`src/rtl/encoder8to3_scan.sv`:
```
// encoder8to3_scan
// ----------------
// Sequential 8-to-3 encoder. Accepts a multi-hot request vector over a
// valid/ready handshake and emits the 3-bit index of every set bit, one
// index per output beat, over a second valid/ready handshake. The final
// beat of each vector is flagged with out_last.
//
// Build option:
//   ENC_HIGH_FIRST_EN  defined     -> bits are emitted highest index first
//                      not defined -> bits are emitted lowest index first
//
// Ports:
//   clk        rising-edge clock
//   rst_n      synchronous reset, active-low
//   in_valid   in_req is valid
//   in_ready   block can accept a vector (registered)
//   in_req     request vector, bit i maps to code i
//   out_valid  out_code is valid (registered)
//   out_ready  downstream accepts the beat
//   out_code   index of the current set bit (registered)
//   out_last   current beat is the last set bit of the vector (registered)
//   busy       a vector is being emitted (registered)
//   empty_err  one-cycle pulse after an all-zero vector is accepted
module encoder8to3_scan (
  input  logic       clk,
  input  logic       rst_n,
  input  logic       in_valid,
  output logic       in_ready,
  input  logic [7:0] in_req,
  output logic       out_valid,
  input  logic       out_ready,
  output logic [2:0] out_code,
  output logic       out_last,
  output logic       busy,
  output logic       empty_err
);

  typedef enum logic {IDLE = 1'b0, EMIT = 1'b1} state_t;

  state_t     state_reg, state_next;
  logic [7:0] pending_reg, pending_next;
  logic       in_ready_reg, in_ready_next;
  logic       out_valid_reg, out_valid_next;
  logic [2:0] out_code_reg, out_code_next;
  logic       out_last_reg, out_last_next;
  logic       busy_reg, busy_next;
  logic       empty_err_reg, empty_err_next;

  logic       in_hs;
  logic       out_hs;
  logic [7:0] code_onehot;
  logic [7:0] remaining;

  // Index of the set bit to emit next; the later assignment in the loop
  // wins, so the loop direction selects the scan order.
  function automatic logic [2:0] pick(input logic [7:0] v);
    logic [2:0] idx;
    idx = 3'd0;
`ifdef ENC_HIGH_FIRST_EN
    for (int i = 0; i < 8; i++) begin
      if (v[i]) idx = 3'(i);
    end
`else
    for (int i = 7; i >= 0; i--) begin
      if (v[i]) idx = 3'(i);
    end
`endif
    return idx;
  endfunction

  function automatic logic single_bit(input logic [7:0] v);
    return (v != 8'd0) && ((v & (v - 8'd1)) == 8'd0);
  endfunction

  assign in_hs  = in_valid & in_ready_reg;
  assign out_hs = out_valid_reg & out_ready;

  // Decode the current code back to one-hot to clear the emitted bit.
  generate
    for (genvar gi = 0; gi < 8; gi++) begin : g_onehot
      assign code_onehot[gi] = (out_code_reg == 3'(gi));
    end
  endgenerate

  assign remaining = pending_reg & ~code_onehot;

  // State register plus the registered outputs
  always_ff @(posedge clk) begin
    if (!rst_n) begin
      state_reg     <= IDLE;
      pending_reg   <= 8'd0;
      in_ready_reg  <= 1'b0;
      out_valid_reg <= 1'b0;
      out_code_reg  <= 3'd0;
      out_last_reg  <= 1'b0;
      busy_reg      <= 1'b0;
      empty_err_reg <= 1'b0;
    end else begin
      state_reg     <= state_next;
      pending_reg   <= pending_next;
      in_ready_reg  <= in_ready_next;
      out_valid_reg <= out_valid_next;
      out_code_reg  <= out_code_next;
      out_last_reg  <= out_last_next;
      busy_reg      <= busy_next;
      empty_err_reg <= empty_err_next;
    end
  end

  // Next-state logic
  always_comb begin
    state_next = state_reg;
    case (state_reg)
      IDLE: if (in_hs && (in_req != 8'd0)) state_next = EMIT;
      EMIT: if (out_hs && out_last_reg)    state_next = IDLE;
      default: state_next = IDLE;
    endcase
  end

  // Output logic: values loaded into the output registers. Handshake flags
  // follow the next state so they change on the same edge as the FSM.
  always_comb begin
    pending_next   = pending_reg;
    out_code_next  = out_code_reg;
    out_last_next  = out_last_reg;
    empty_err_next = 1'b0;
    in_ready_next  = (state_next == IDLE);
    out_valid_next = (state_next == EMIT);
    busy_next      = (state_next == EMIT);
    case (state_reg)
      IDLE: begin
        if (in_hs) begin
          if (in_req == 8'd0) begin
            empty_err_next = 1'b1;
          end else begin
            pending_next  = in_req;
            out_code_next = pick(in_req);
            out_last_next = single_bit(in_req);
          end
        end
      end
      EMIT: begin
        if (out_hs) begin
          pending_next = remaining;
          if (out_last_reg) begin
            out_last_next = 1'b0;
          end else begin
            out_code_next = pick(remaining);
            out_last_next = single_bit(remaining);
          end
        end
      end
      default: ;
    endcase
  end

  assign in_ready  = in_ready_reg;
  assign out_valid = out_valid_reg;
  assign out_code  = out_code_reg;
  assign out_last  = out_last_reg;
  assign busy      = busy_reg;
  assign empty_err = empty_err_reg;

endmodule

```
`config.mk`:
```
export PLATFORM = asap7
export DESIGN_NAME = encoder8to3_scan
export DESIGN_NICKNAME = d
export VERILOG_FILES = /design/src/rtl/encoder8to3_scan.sv
export SDC_FILE = /design/constraint.sdc
export NUM_CORES = 1
export LEC_CHECK = 0
export BUFFER_PORTS_ARGS = -buffer_cell BUFx2_ASAP7_75t_R
export CAP_MARGIN = 20
export CORE_ASPECT_RATIO = 0.9
export CORE_MARGIN = 1.2
export CORE_UTILIZATION = 40
export CORNER = BC
export CTS_BUF_LIST = BUFx4_ASAP7_75t_R BUFx8_ASAP7_75t_R
export CTS_CLUSTER_DIAMETER = 30
export DETAILED_ROUTE_END_ITERATION = 8
export GPL_TIMING_DRIVEN = 0
export PLACE_DENSITY_LB_ADDON = 0.05
export SETUP_SLACK_MARGIN = 2.0
export SLEW_MARGIN = 10
export SYNTH_ARGS = -nofsm -noshare
export SYNTH_HDL_FRONTEND = slang
export SYNTH_SLANG_ARGS = --single-unit
```
`constraint.sdc`:
```
# times in ps, capacitances in fF
create_clock -name clk -period 221 [get_ports clk]
set_input_delay 22.1 -clock clk [delete_from_list [all_inputs] [get_ports clk]]
set_output_delay 22.1 -clock clk [all_outputs]
set_load 3 [all_outputs]
```
==> out/summary.log, run 1 <==
qor: outcome.outcome complete, no violations
qor: synth.synth_top_cells_by_count AO21x1_ASAP7_75t_R (26), INVx1_ASAP7_75t_R (16), DFFHQNx1_ASAP7_75t_R (15)
qor: setup_path.worstRegToRegCells 7
qor: min_path.timing.hold.worst_endpoint empty_err$_SDFF_PP0_
qor: sta.min_period 216 ps
qor: synth.yosys_most_used_dff DFFHQNx1_ASAP7_75t_R
qor: power.share_seq_of_total_power 0.342
qor: setup_path.crit-reg2reg-capture out_last$_SDFFE_PN0P_
qor: sta.maxSlewViolCount 0
qor: synth.postSynthRegisterBits 15
qor: global_routing.global_route.overflow_total 0
qor: setup_path.critPathArrivalTime 251 ps
qor: setup_path.reg2reg_setup_slack 5 ps
qor: routing.routed-via-count 1631
qor: final_layout.diodes 0
qor: place.portBuffers 18
qor: sta.max-slew-margin-rel 0.819
qor: min_path.holdPathStages 2
qor: power.clock_power_share 0.186
qor: die.start_util 0.422
qor: power.swShare 0.360
qor: cts.max-clock-path-buffers 2
qor: power.power_report.internal_total 0.242 mW
qor: routing.totalWireLength 416 um
qor: cts.cts_tree built
qor: sta.timing.setup.tns 0 ps
qor: synth.yosys.area_share.simple 0.240
qor: setup_path.path_max_fanout 6
qor: sta.grt_setup_unrepaired false
qor: place.dp_worst_setup_slack -2.13 ps
qor: final_layout.filler_cells_inserted 238
qor: setup_path.timing.critical_path.required 256 ps
qor: synth.ys_warn_count 1
qor: cts.tritoncts_num_sinks 15
qor: die.die_x 9.61 um
qor: global_routing.grt_pass1_wl 695 um
qor: synth.synth_compound_gate_area_share 0.410
qor: power.static-leakage-power 13.9 nW
qor: synth.cell_count_after_synthesis 166
qor: synth.main_combinational_cell_family_by_area_after_synthesis compound AO/OA/AOI/OAI gates
qor: synth.post_synth_xor_area_fraction 0.00858
qor: synth.post_synth_instance_area 18.7 um^2
qor: sta.max_clock_freq 4620 MHz
qor: sta.report.final.setup_viol 0
qor: cts.clk_root_buffer_cell BUFx4_ASAP7_75t_R
qor: routing.detail_route.iter0.violations 70
qor: setup_path.cp-startpoint pending_reg[1]$_SDFFE_PN0P_
qor: sta.finalHoldViolCount 0
qor: synth.synthesized_area_fraction_occupied_by_adder_cells 0.0140
qor: routing.ant_nets 0
qor: final_layout.layout-drive-gt1-share 0.461
qor: synth.post-synth-top-area-fraction 0.234
qor: synth.synthesis.nets 178
qor: synth.synthTopCellsByArea DFFHQNx1_ASAP7_75t_R (23%), AO21x1_ASAP7_75t_R (12%), OA211x2_ASAP7_75t_R (7.5%), AND2x2_ASAP7_75t_R (6.6%), AO32x1_ASAP7_75t_R (5.6%)
qor: min_path.timing.hold.worst.start rst_n
qor: synth.yosysSeqAreaShare 0.234
qor: synth.synth_async_sr_flop_share 0
qor: cts.cts_buffers 3
qor: routing.wire_per_inst 1.76 um
qor: place.gpl.final_weighted_congestion 0.527
qor: power.pwr-share-comb 0.471
qor: routing.drtPass1Iterations 4
qor: die.floorplan.core_area 44.3 um^2
qor: synth.netlist-cell-type-count 29
qor: cts.worst_skew_pair.late_latency 39 ps
qor: global_routing.gr-usage-all-layers 0.0636
qor: min_path.worst_hold_path_type in -> reg
qor: global_routing.pin_count_of_the_biggest_net_entering_global_routing 11
qor: die.die-height 8.89 um
qor: routing.routed_via_density 6.88
qor: synth.synth.most_common_cell AO21x1_ASAP7_75t_R
qor: sta.timing.final.ws_setup 4.77 ps
qor: final_layout.largest_register_ff_count 8
qor: run.max-cap-violations 0
qor: sta.fin_skew 2.70 ps
qor: setup_path.worst_r2r_startpoint pending_reg[1]$_SDFFE_PN0P_
qor: place.place.detailed.hpwl 326 um
qor: die.std_cell_rows 23
qor: power.max-vdd-ir-drop 4.53 mV
qor: sta.post-route-period-util 0.978
qor: routing.post-route-drc-count 0
qor: power.netSwitchingPower 0.136 mW
qor: final_layout.nets 204
qor: setup_path.endpoint_kind register
qor: die.fp.dieArea 85.3 um^2
qor: die.design.portCount 20
qor: cts.worst_setup_hold_path_clk_slew 16 ps
qor: synth.synth_top_area_cell DFFHQNx1_ASAP7_75t_R
qor: sta.final_hold_slack 2.27 ps
qor: setup_path.crit_path_start_kind register
qor: synth.syn_area_cell 0.113 um^2
qor: setup_path.setup.worst_path.class reg -> reg
qor: sta.worst_slew_pin_slew 58.0 ps
qor: global_routing.grt_pass1_vias 1541
qor: power.pwr_density_cell 17100 mW/mm^2
qor: final_layout.areaGrowthSynthToFinish 18.2%
qor: cts.clock_tree.htree_level_count 1
-- power groups by stage --
stage | Clock (mW) | Combinational [mW] | Sequential [mW]
5_1_grt | 0.0751 | 0.187 | 0.130
3_5_place_dp | 0 | 0.172 | 0.133
4_1_cts | 0.0711 | 0.178 | 0.129
3_3_place_gp | 0 | 0.172 | 0.133
6_report | 0.0704 | 0.178 | 0.129
2_1_floorplan | 0 | 0.146 | 0.131
-- final cells by class --
| type | instances | area [um^2] | share of cell area |
|---|---|---|---|
| multi-input cells | 121 | 12.6 | 0.570 |
| clock inverters | 1 | 0.0583 | 0.00264 |
| clock buffers | 3 | 0.306 | 0.0139 |
| plain buffers | 9 | 0.744 | 0.0337 |
| inverters | 20 | 0.933 | 0.0422 |
| flip-flops and latches | 15 | 4.39 | 0.199 |
| well taps | 46 | 1.34 | 0.0607 |
| repair buffers | 22 | 1.72 | 0.0779 |
-- layer usage --
metal	part of all wire	track usage	vias up	wire length (um)
M7	0	0	-	0
M1	-	-	652	-
M6	0	0	0	0
M5	0.031	0.0182	0	13
M2	0.39	0.143	860	161
M4	0.077	0.0186	18	32
M3	0.50	0.128	101	208
-- cells by family after synthesis --
kind of cell | count (synthesis)
xor+xnor | 1
flops | 15
simple gates | 49
compound gates | 69
buf+inv | 30
fa+ha+maj | 2
-- worst max path at each step --
| stage | endpoint | slack [ps] | cells past startpoint |
|---|---|---|---|
| finish | out_last$_SDFFE_PN0P_ | 5 | 7 |
| global route | out_last$_SDFFE_PN0P_ | 2 | 7 |
| CTS | out_last$_SDFFE_PN0P_ | 7 | 8 |
| detailed placement | out_code[1]$_SDFFE_PN0P_ | -2 | 9 |
| global placement | out_last$_SDFFE_PN0P_ | -2 | 8 |
| floorplan | out_last$_SDFFE_PN0P_ | 6 | 8 |
-- cells in the final DEF (no fill, tap or decap), drive strengths merged, types with 4 or more instances in the layout --
master  Yosys  layout
OR2         6       6
OA211      12      12
BUF        10      34
AO21       27      27
DFFHQN     15      15
NAND2      11      11
AOI211      6       6
AND2       14      14
AO32        9       9
OA21        5       5
AND3        4       4
INV        20      21
OR3         5       5
-- worst max-delay path: stages (launching register included) --
cell and delay [ps]:
DFFHQNx2_ASAP7_75t_R 51, AND2x2_ASAP7_75t_R 21, AO21x1_ASAP7_75t_R 15, AO32x1_ASAP7_75t_R 35, MAJx2_ASAP7_75t_R 24, AO32x1_ASAP7_75t_R 21, OA211x2_ASAP7_75t_R 27, OA21x2_ASAP7_75t_R 17
-- metrics by stage --
stage               cells  total power [mW]  utilization  cell area (um^2)
floorplan             166             0.277            -              18.7
global route          237             0.392        0.499              22.1
global placement      230             0.304        0.482              21.3
CTS                   238             0.379        0.500              22.1
detailed placement    230             0.304        0.482              21.3
finish                237             0.378        0.499              22.1
-- what timing repair did --
item | CTS | global route
hold endpoints to repair | 0 | 0
setup endpoints to repair | 1 | 1
setup buffers | 4 | 0
hold buffers | 0 | 0
gates resized for setup | 0 | 3
(Power assumes the default switching activity.)
==> run 2, diff against run 1 <==
- CTS_BUF_LIST: BUFx4_ASAP7_75t_R BUFx8_ASAP7_75t_R -> BUFx16f_ASAP7_75t_R
- TNS_END_PERCENT: unset -> 10
==> run 2 against run 1 <==
Net effect: sequential cell count is the same; critical path depth is the same; design area grew 3.0%; via count grew 0.31%; clock-buffer cell count is the same; utilization grew 1.5 points; worst hold slack gained 13 ps; maximum frequency grew 1.1%; wire length shrank 0.24%.
==> out/summary.log, run 2 (synthesis gave the netlist of run 1 again) <==
qor: outcome.outcome complete, no violations
qor: power.swShare 0.306 [-0.0547]
qor: sta.grt_setup_unrepaired false
qor: sta.finalHoldViolCount 0 [unchanged]
qor: die.design.portCount 20 [unchanged]
qor: power.power_report.internal_total 0.334 mW [+38%]
qor: routing.detail_route.iter0.violations 63 [-10%]
qor: min_path.timing.hold.worst.start rst_n
qor: global_routing.global_route.overflow_total 0 [unchanged]
qor: global_routing.grt_pass1_wl 697 um [+0.29%]
qor: routing.drtPass1Iterations 4 [unchanged]
qor: cts.clk_root_buffer_cell BUFx16f_ASAP7_75t_R
qor: setup_path.crit-reg2reg-capture out_last$_SDFFE_PN0P_
qor: global_routing.gr-usage-all-layers 0.0637 [+0.0000853]
qor: cts.cts_tree built
qor: final_layout.layout-drive-gt1-share 0.466 [+0.00524]
qor: setup_path.timing.critical_path.required 244 ps [-12 ps]
qor: routing.post-route-drc-count 0 [unchanged]
qor: power.pwr-share-comb 0.370 [-0.101]
qor: routing.totalWireLength 415 um [-0.24%]
qor: place.place.detailed.hpwl 326 um [unchanged]
qor: setup_path.worstRegToRegCells 7 [unchanged]
qor: min_path.holdPathStages 2 [unchanged]
qor: routing.routed-via-count 1636 [+0.31%]
qor: power.max-vdd-ir-drop 7.13 mV [+57%]
qor: die.std_cell_rows 23 [unchanged]
qor: global_routing.grt_pass1_vias 1545 [+0.26%]
qor: die.floorplan.core_area 44.3 um^2 [unchanged]
qor: sta.post-route-period-util 0.968 [-0.0105]
qor: cts.cts_buffers 3 [unchanged]
qor: routing.wire_per_inst 1.75 um [-0.24%]
qor: sta.max_clock_freq 4670 MHz [+1.1%]
qor: setup_path.reg2reg_setup_slack 7 ps [+2 ps]
qor: setup_path.endpoint_kind register
qor: die.die_x 9.61 um [unchanged]
qor: final_layout.largest_register_ff_count 8 [unchanged]
qor: routing.routed_via_density 6.90 [+0.31%]
qor: power.share_seq_of_total_power 0.271 [-0.071]
qor: cts.worst_setup_hold_path_clk_slew 7 ps [-9 ps]
qor: sta.maxSlewViolCount 0 [unchanged]
qor: place.gpl.final_weighted_congestion 0.527 [unchanged]
qor: cts.worst_skew_pair.late_latency 28 ps [-10 ps]
qor: global_routing.pin_count_of_the_biggest_net_entering_global_routing 11 [unchanged]
qor: final_layout.diodes 0 [unchanged]
qor: cts.max-clock-path-buffers 2 [unchanged]
qor: sta.min_period 214 ps [-2.31 ps]
qor: setup_path.path_max_fanout 6 [unchanged]
qor: die.fp.dieArea 85.3 um^2 [unchanged]
qor: sta.fin_skew 1.36 ps [-1.34 ps]
qor: setup_path.crit_path_start_kind register
qor: final_layout.layout.cells.most_common_list BUFx2_ASAP7_75t_R (25), AO21x1_ASAP7_75t_R (25), INVx1_ASAP7_75t_R (16), AND2x2_ASAP7_75t_R (14), DFFHQNx1_ASAP7_75t_R (14)
qor: power.netSwitchingPower 0.147 mW [+8.2%]
qor: min_path.timing.hold.worst_endpoint empty_err$_SDFF_PP0_
qor: final_layout.nets 204 [unchanged]
qor: place.portBuffers 18 [unchanged]
qor: sta.report.final.setup_viol 0 [unchanged]
qor: min_path.worst_hold_path_type in -> reg
qor: die.start_util 0.422 [unchanged]
qor: sta.max-slew-margin-rel 0.821 [+0.00164]
qor: power.pwr_density_cell 21200 mW/mm^2 [+24%]
qor: place.dp_worst_setup_slack -2.13 ps [unchanged]
qor: sta.final_hold_slack 15.1 ps [+12.9 ps]
qor: power.static-leakage-power 14.7 nW [+5.6%]
qor: final_layout.areaGrowthSynthToFinish 21.8%
qor: run.max-cap-violations 0 [unchanged]
qor: setup_path.worst_r2r_startpoint pending_reg[1]$_SDFFE_PN0P_
qor: routing.ant_nets 0 [unchanged]
qor: sta.worst_slew_pin_slew 57.4 ps [-0.524 ps]
qor: die.die-height 8.89 um [unchanged]
qor: cts.tritoncts_num_sinks 15 [unchanged]
qor: power.clock_power_share 0.359 [+0.173]
qor: cts.hold_buffers 0 [unchanged]
qor: sta.timing.final.ws_setup 7.08 ps [+2.31 ps]
qor: cts.clock_tree.htree_level_count 1 [unchanged]
qor: setup_path.setup.worst_path.class reg -> reg
qor: setup_path.critPathArrivalTime 237 ps [-14 ps]
## run 2: cell count changes in the layout (fill, tap and decap cells not counted)
| cell | previous run | this run |
|---|---|---|
| AO32x1_ASAP7_75t_R | 9 | 8 |
| AO32x2_ASAP7_75t_R | 0 | 1 |
| BUFx4_ASAP7_75t_R | 3 | 0 |
| BUFx16f_ASAP7_75t_R | 0 | 3 |
## run 2: metal layers
| metal | vias to the layer above | global-route usage | routed length (um) |
|---|---|---|---|
| M1 | 652 | - | - |
| M2 | 872 | 0.143 | 163 |
| M3 | 91 | 0.128 | 204 |
| M4 | 21 | 0.0171 | 31 |
| M5 | 0 | 0.0197 | 15 |
| M6 | 0 | 0 | 0 |
| M7 | - | 0 | 0 |
## run 2: final cells by class
type | count | area, um^2
repair buffers | 22 | 1.72
fillers | 239 | 21.5
well taps | 46 | 1.34
plain buffers | 9 | 0.744
flip-flops and latches | 15 | 4.39
multi-input cells | 121 | 12.6
inverters | 20 | 0.933
clock inverters | 1 | 0.0583
clock buffers | 3 | 0.962
## run 2: how the worst max path moves through the flow
stage	startpoint	endpoint	depth (start not counted)
2_1_floorplan	out_code[0]$_SDFFE_PN0P_	out_last$_SDFFE_PN0P_	8
3_3_place_gp	out_code[0]$_SDFFE_PN0P_	out_last$_SDFFE_PN0P_	8
3_5_place_dp	in_req[1]	out_code[1]$_SDFFE_PN0P_	9
4_1_cts	out_code[0]$_SDFFE_PN0P_	out_last$_SDFFE_PN0P_	8
5_1_grt	pending_reg[1]$_SDFFE_PN0P_	out_last$_SDFFE_PN0P_	7
6_report	pending_reg[1]$_SDFFE_PN0P_	out_last$_SDFFE_PN0P_	7
## run 2: power by group through the flow
stage          registers, mW  clock network (mW)  logic, mW
3_5_place_dp           0.133                   0      0.172
4_1_cts                0.130               0.174      0.178
3_3_place_gp           0.133                   0      0.172
2_1_floorplan          0.131                   0      0.146
6_report               0.131               0.173      0.178
5_1_grt                0.131               0.178      0.187
## run 2: critical path, stage by stage, from the launching register on
cell and delay (ps):
DFFHQNx2_ASAP7_75t_R 49, AND2x2_ASAP7_75t_R 21, AO21x1_ASAP7_75t_R 15, AO32x1_ASAP7_75t_R 34
MAJx2_ASAP7_75t_R 24, AO32x1_ASAP7_75t_R 21, OA211x2_ASAP7_75t_R 27, OA21x2_ASAP7_75t_R 17
## run 2: per-stage QoR
| step | cell area (um^2) | TNS [ps] | utilization | total power, mW | std cells |
|---|---|---|---|---|---|
| final | 22.8 | 0 | 0.514 | 0.482 | 237 |
| after global routing | 22.8 | 0 | 0.514 | 0.496 | 237 |
| after CTS | 22.8 | 0 | 0.514 | 0.483 | 238 |
| after detailed placement | 21.3 | -6.41 | 0.482 | 0.304 | 230 |
| after global placement | 21.3 | -6.29 | 0.482 | 0.304 | 230 |
| after floorplan | 18.7 | 0 | - | 0.277 | 166 |
## run 2: what timing repair did
item | in CTS | in global routing
resized for setup | 0 | 4
pin swaps | 0 | 0
setup endpoints to repair | 1 | 2
setup buffers | 4 | 0
==> run 3, diff against run 2 <==
- PLACE_DENSITY: unset -> 0.71
- PLACE_DENSITY_LB_ADDON: 0.05 -> unset
==> run 3 against run 2 <==
Net effect: via count is 0.73% lower; clock-buffer cell count stayed put; design area is 0.45% lower; register-to-register slack hardly changed; global-route usage is 0.46 points lower; sequential power hardly changed; die area stayed put; non-clock buffer count stayed put; highest routed layer unchanged.
==> out/summary.log, run 3 (synthesis gave the netlist of run 1 again) <==
qor: sta.fin_skew 1.30 ps [-0.0593 ps]
qor: sta.worst_slew_pin_slew 53.5 ps [-3.92 ps]
qor: die.die_x 9.61 um [unchanged]
qor: final_layout.largest_register_ff_count 8 [unchanged]
qor: cts.worst_skew_pair.late_latency 28 ps [about the same]
qor: place.gpl.final_weighted_congestion 0.492 [-6.6%]
qor: die.std_cell_rows 23 [unchanged]
qor: min_path.worst_hold_path_type in -> reg
qor: cts.cts_buffers 3 [unchanged]
qor: final_layout.layout.cells.most_common_list BUFx2_ASAP7_75t_R (26), AO21x1_ASAP7_75t_R (26), INVx1_ASAP7_75t_R (16), DFFHQNx1_ASAP7_75t_R (15), AND2x2_ASAP7_75t_R (14)
qor: setup_path.setup.worst_path.class reg -> reg
qor: final_layout.areaGrowthSynthToFinish 21.2%
qor: outcome.outcome complete, no violations
qor: power.pwr_density_cell 21200 mW/mm^2 [about the same]
qor: cts.clock_tree.htree_level_count 1 [unchanged]
qor: sta.max-slew-margin-rel 0.833 [+0.0123]
qor: sta.post-route-period-util 0.966 [-0.00178]
qor: die.fp.dieArea 85.3 um^2 [unchanged]
qor: die.die-height 8.89 um [unchanged]
qor: run.max-cap-violations 0 [unchanged]
qor: setup_path.crit_path_start_kind register
qor: routing.drt-m2-wl 171 um [+4.9%]
qor: global_routing.grt_pass1_vias 1425 [-7.8%]
qor: global_routing.grt_pass1_wl 633 um [-9.2%]
qor: cts.tritoncts_num_sinks 15 [unchanged]
qor: sta.final_hold_slack 16.3 ps [+1.16 ps]
qor: routing.m4_length 35 um [+13%]
qor: power.max-vdd-ir-drop 6.02 mV [-16%]
qor: global_routing.pin_count_of_the_biggest_net_entering_global_routing 11 [unchanged]
qor: setup_path.critPathArrivalTime 238 ps [about the same]
qor: final_layout.layout-drive-gt1-share 0.455 [-0.0105]
qor: place.portBuffers 18 [unchanged]
qor: sta.finalHoldViolCount 0 [unchanged]
qor: routing.routed_via_density 6.85 [-0.73%]
qor: final_layout.nets 204 [unchanged]
qor: sta.report.final.setup_viol 0 [unchanged]
qor: routing.wire_per_inst 1.70 um [-2.7%]
qor: routing.routed-via-count 1624 [-0.73%]
qor: cts.clk_root_buffer_cell BUFx16f_ASAP7_75t_R
qor: die.design.portCount 20 [unchanged]
qor: setup_path.path_max_fanout 5 [-1]
qor: final_layout.diodes 0 [unchanged]
qor: routing.ant_nets 0 [unchanged]
qor: cts.worst_setup_hold_path_clk_slew 7 ps [about the same]
qor: sta.grt_setup_unrepaired false
qor: sta.timing.setup.tns 0 ps [unchanged]
qor: setup_path.endpoint_kind register
qor: place.place.detailed.hpwl 315 um [-3.4%]
qor: final_layout.filler_cells_inserted 248 [+3.8%]
qor: setup_path.timing.critical_path.required 245 ps [about the same]
qor: global_routing.global_route.overflow_total 0 [unchanged]
qor: die.floorplan.core_area 44.3 um^2 [unchanged]
qor: global_routing.gr-usage-all-layers 0.0591 [-0.00462]
qor: routing.drtPass1Iterations 3 [-1]
qor: routing.detail_route.iter0.violations 28 [-56%]
qor: die.start_util 0.422 [unchanged]
qor: cts.max-clock-path-buffers 2 [unchanged]
qor: routing.totalWireLength 404 um [-2.7%]
qor: sta.min_period 214 ps [-0.393 ps]
qor: routing.post-route-drc-count 0 [unchanged]
qor: sta.max_clock_freq 4680 MHz [+0.18%]
qor: power.static-leakage-power 14.4 nW [-1.6%]
qor: cts.cts_tree built
qor: routing.routed-wl-m3 184 um [-9.8%]
qor: sta.maxSlewViolCount 0 [unchanged]
run 3: timing repair:
action                     CTS  global route
setup endpoints to repair    1             1
setup buffers                4             0
gates resized for setup      0             1
hold buffers                 0             0
hold endpoints to repair     0             0
run 3: path summary, 6_finish.rpt:
| kind | endpoint | start | cells past startpoint | slack [ps] |
|---|---|---|---|---|
| setup / recovery | out_last$_SDFFE_PN0P_ | out_code[0]$_SDFFE_PN0P_ | 8 | 7 |
| hold reg to reg | pending_reg[2]$_SDFFE_PN0P_ | pending_reg[2]$_SDFFE_PN0P_ | 1 | 49 |
| setup reg to reg | out_last$_SDFFE_PN0P_ | out_code[0]$_SDFFE_PN0P_ | 8 | 7 |
| hold / removal | empty_err$_SDFF_PP0_ | rst_n | 2 | 16 |
run 3: worst max-delay path, stage by stage (launching register included):
cell	delay, ps
DFFHQNx1_ASAP7_75t_R	48
INVx2_ASAP7_75t_R	14
BUFx3_ASAP7_75t_R	17
AO21x1_ASAP7_75t_R	19
AO32x1_ASAP7_75t_R	23
AO32x1_ASAP7_75t_R	21
AO32x1_ASAP7_75t_R	22
OA211x2_ASAP7_75t_R	27
OA21x2_ASAP7_75t_R	17
run 3: cell type report:
class | count | area [um^2] | area share
well taps | 46 | 1.34 | 0.0592
clock inverters | 1 | 0.0583 | 0.00257
inverters | 20 | 0.933 | 0.0412
multi-input cells | 121 | 12.6 | 0.556
plain buffers | 9 | 0.729 | 0.0322
flip-flops and latches | 15 | 4.37 | 0.193
repair buffers | 22 | 1.66 | 0.0734
clock buffers | 3 | 0.962 | 0.0425
run 3: stage by stage:
stage / setup slack, ps / cells / utilization / power [mW] / cell area, um^2
4_1_cts: 3.52 / 238 / 0.513 / 0.481 / 22.7
3_5_place_dp: -2.41 / 230 / 0.482 / 0.304 / 21.3
2_1_floorplan: 5.89 / 166 / - / 0.277 / 18.7
6_report: 7.48 / 237 / 0.512 / 0.479 / 22.7
5_1_grt: 2.33 / 237 / 0.512 / 0.491 / 22.7
3_3_place_gp: -2.40 / 230 / 0.482 / 0.304 / 21.3
run 3: metal layers:
| layer | GRT usage | share of wire | vias to the layer above |
|---|---|---|---|
| M5 | 0.0222 | 0.030 | 0 |
| M7 | 0 | 0 | - |
| M4 | 0.0211 | 0.087 | 16 |
| M3 | 0.110 | 0.46 | 69 |
| M2 | 0.136 | 0.42 | 887 |
| M6 | 0 | 0 | 0 |
| M1 | - | - | 652 |
run 3: power breakdown:
part           internal [mW]  switching [mW]  total [mW]  leakage [nW]
sequential             0.120          0.0114       0.131          2.43
combinational         0.0881          0.0876       0.176          11.0
clock                  0.125          0.0477       0.173          1.01
total                  0.333           0.147       0.479          14.4
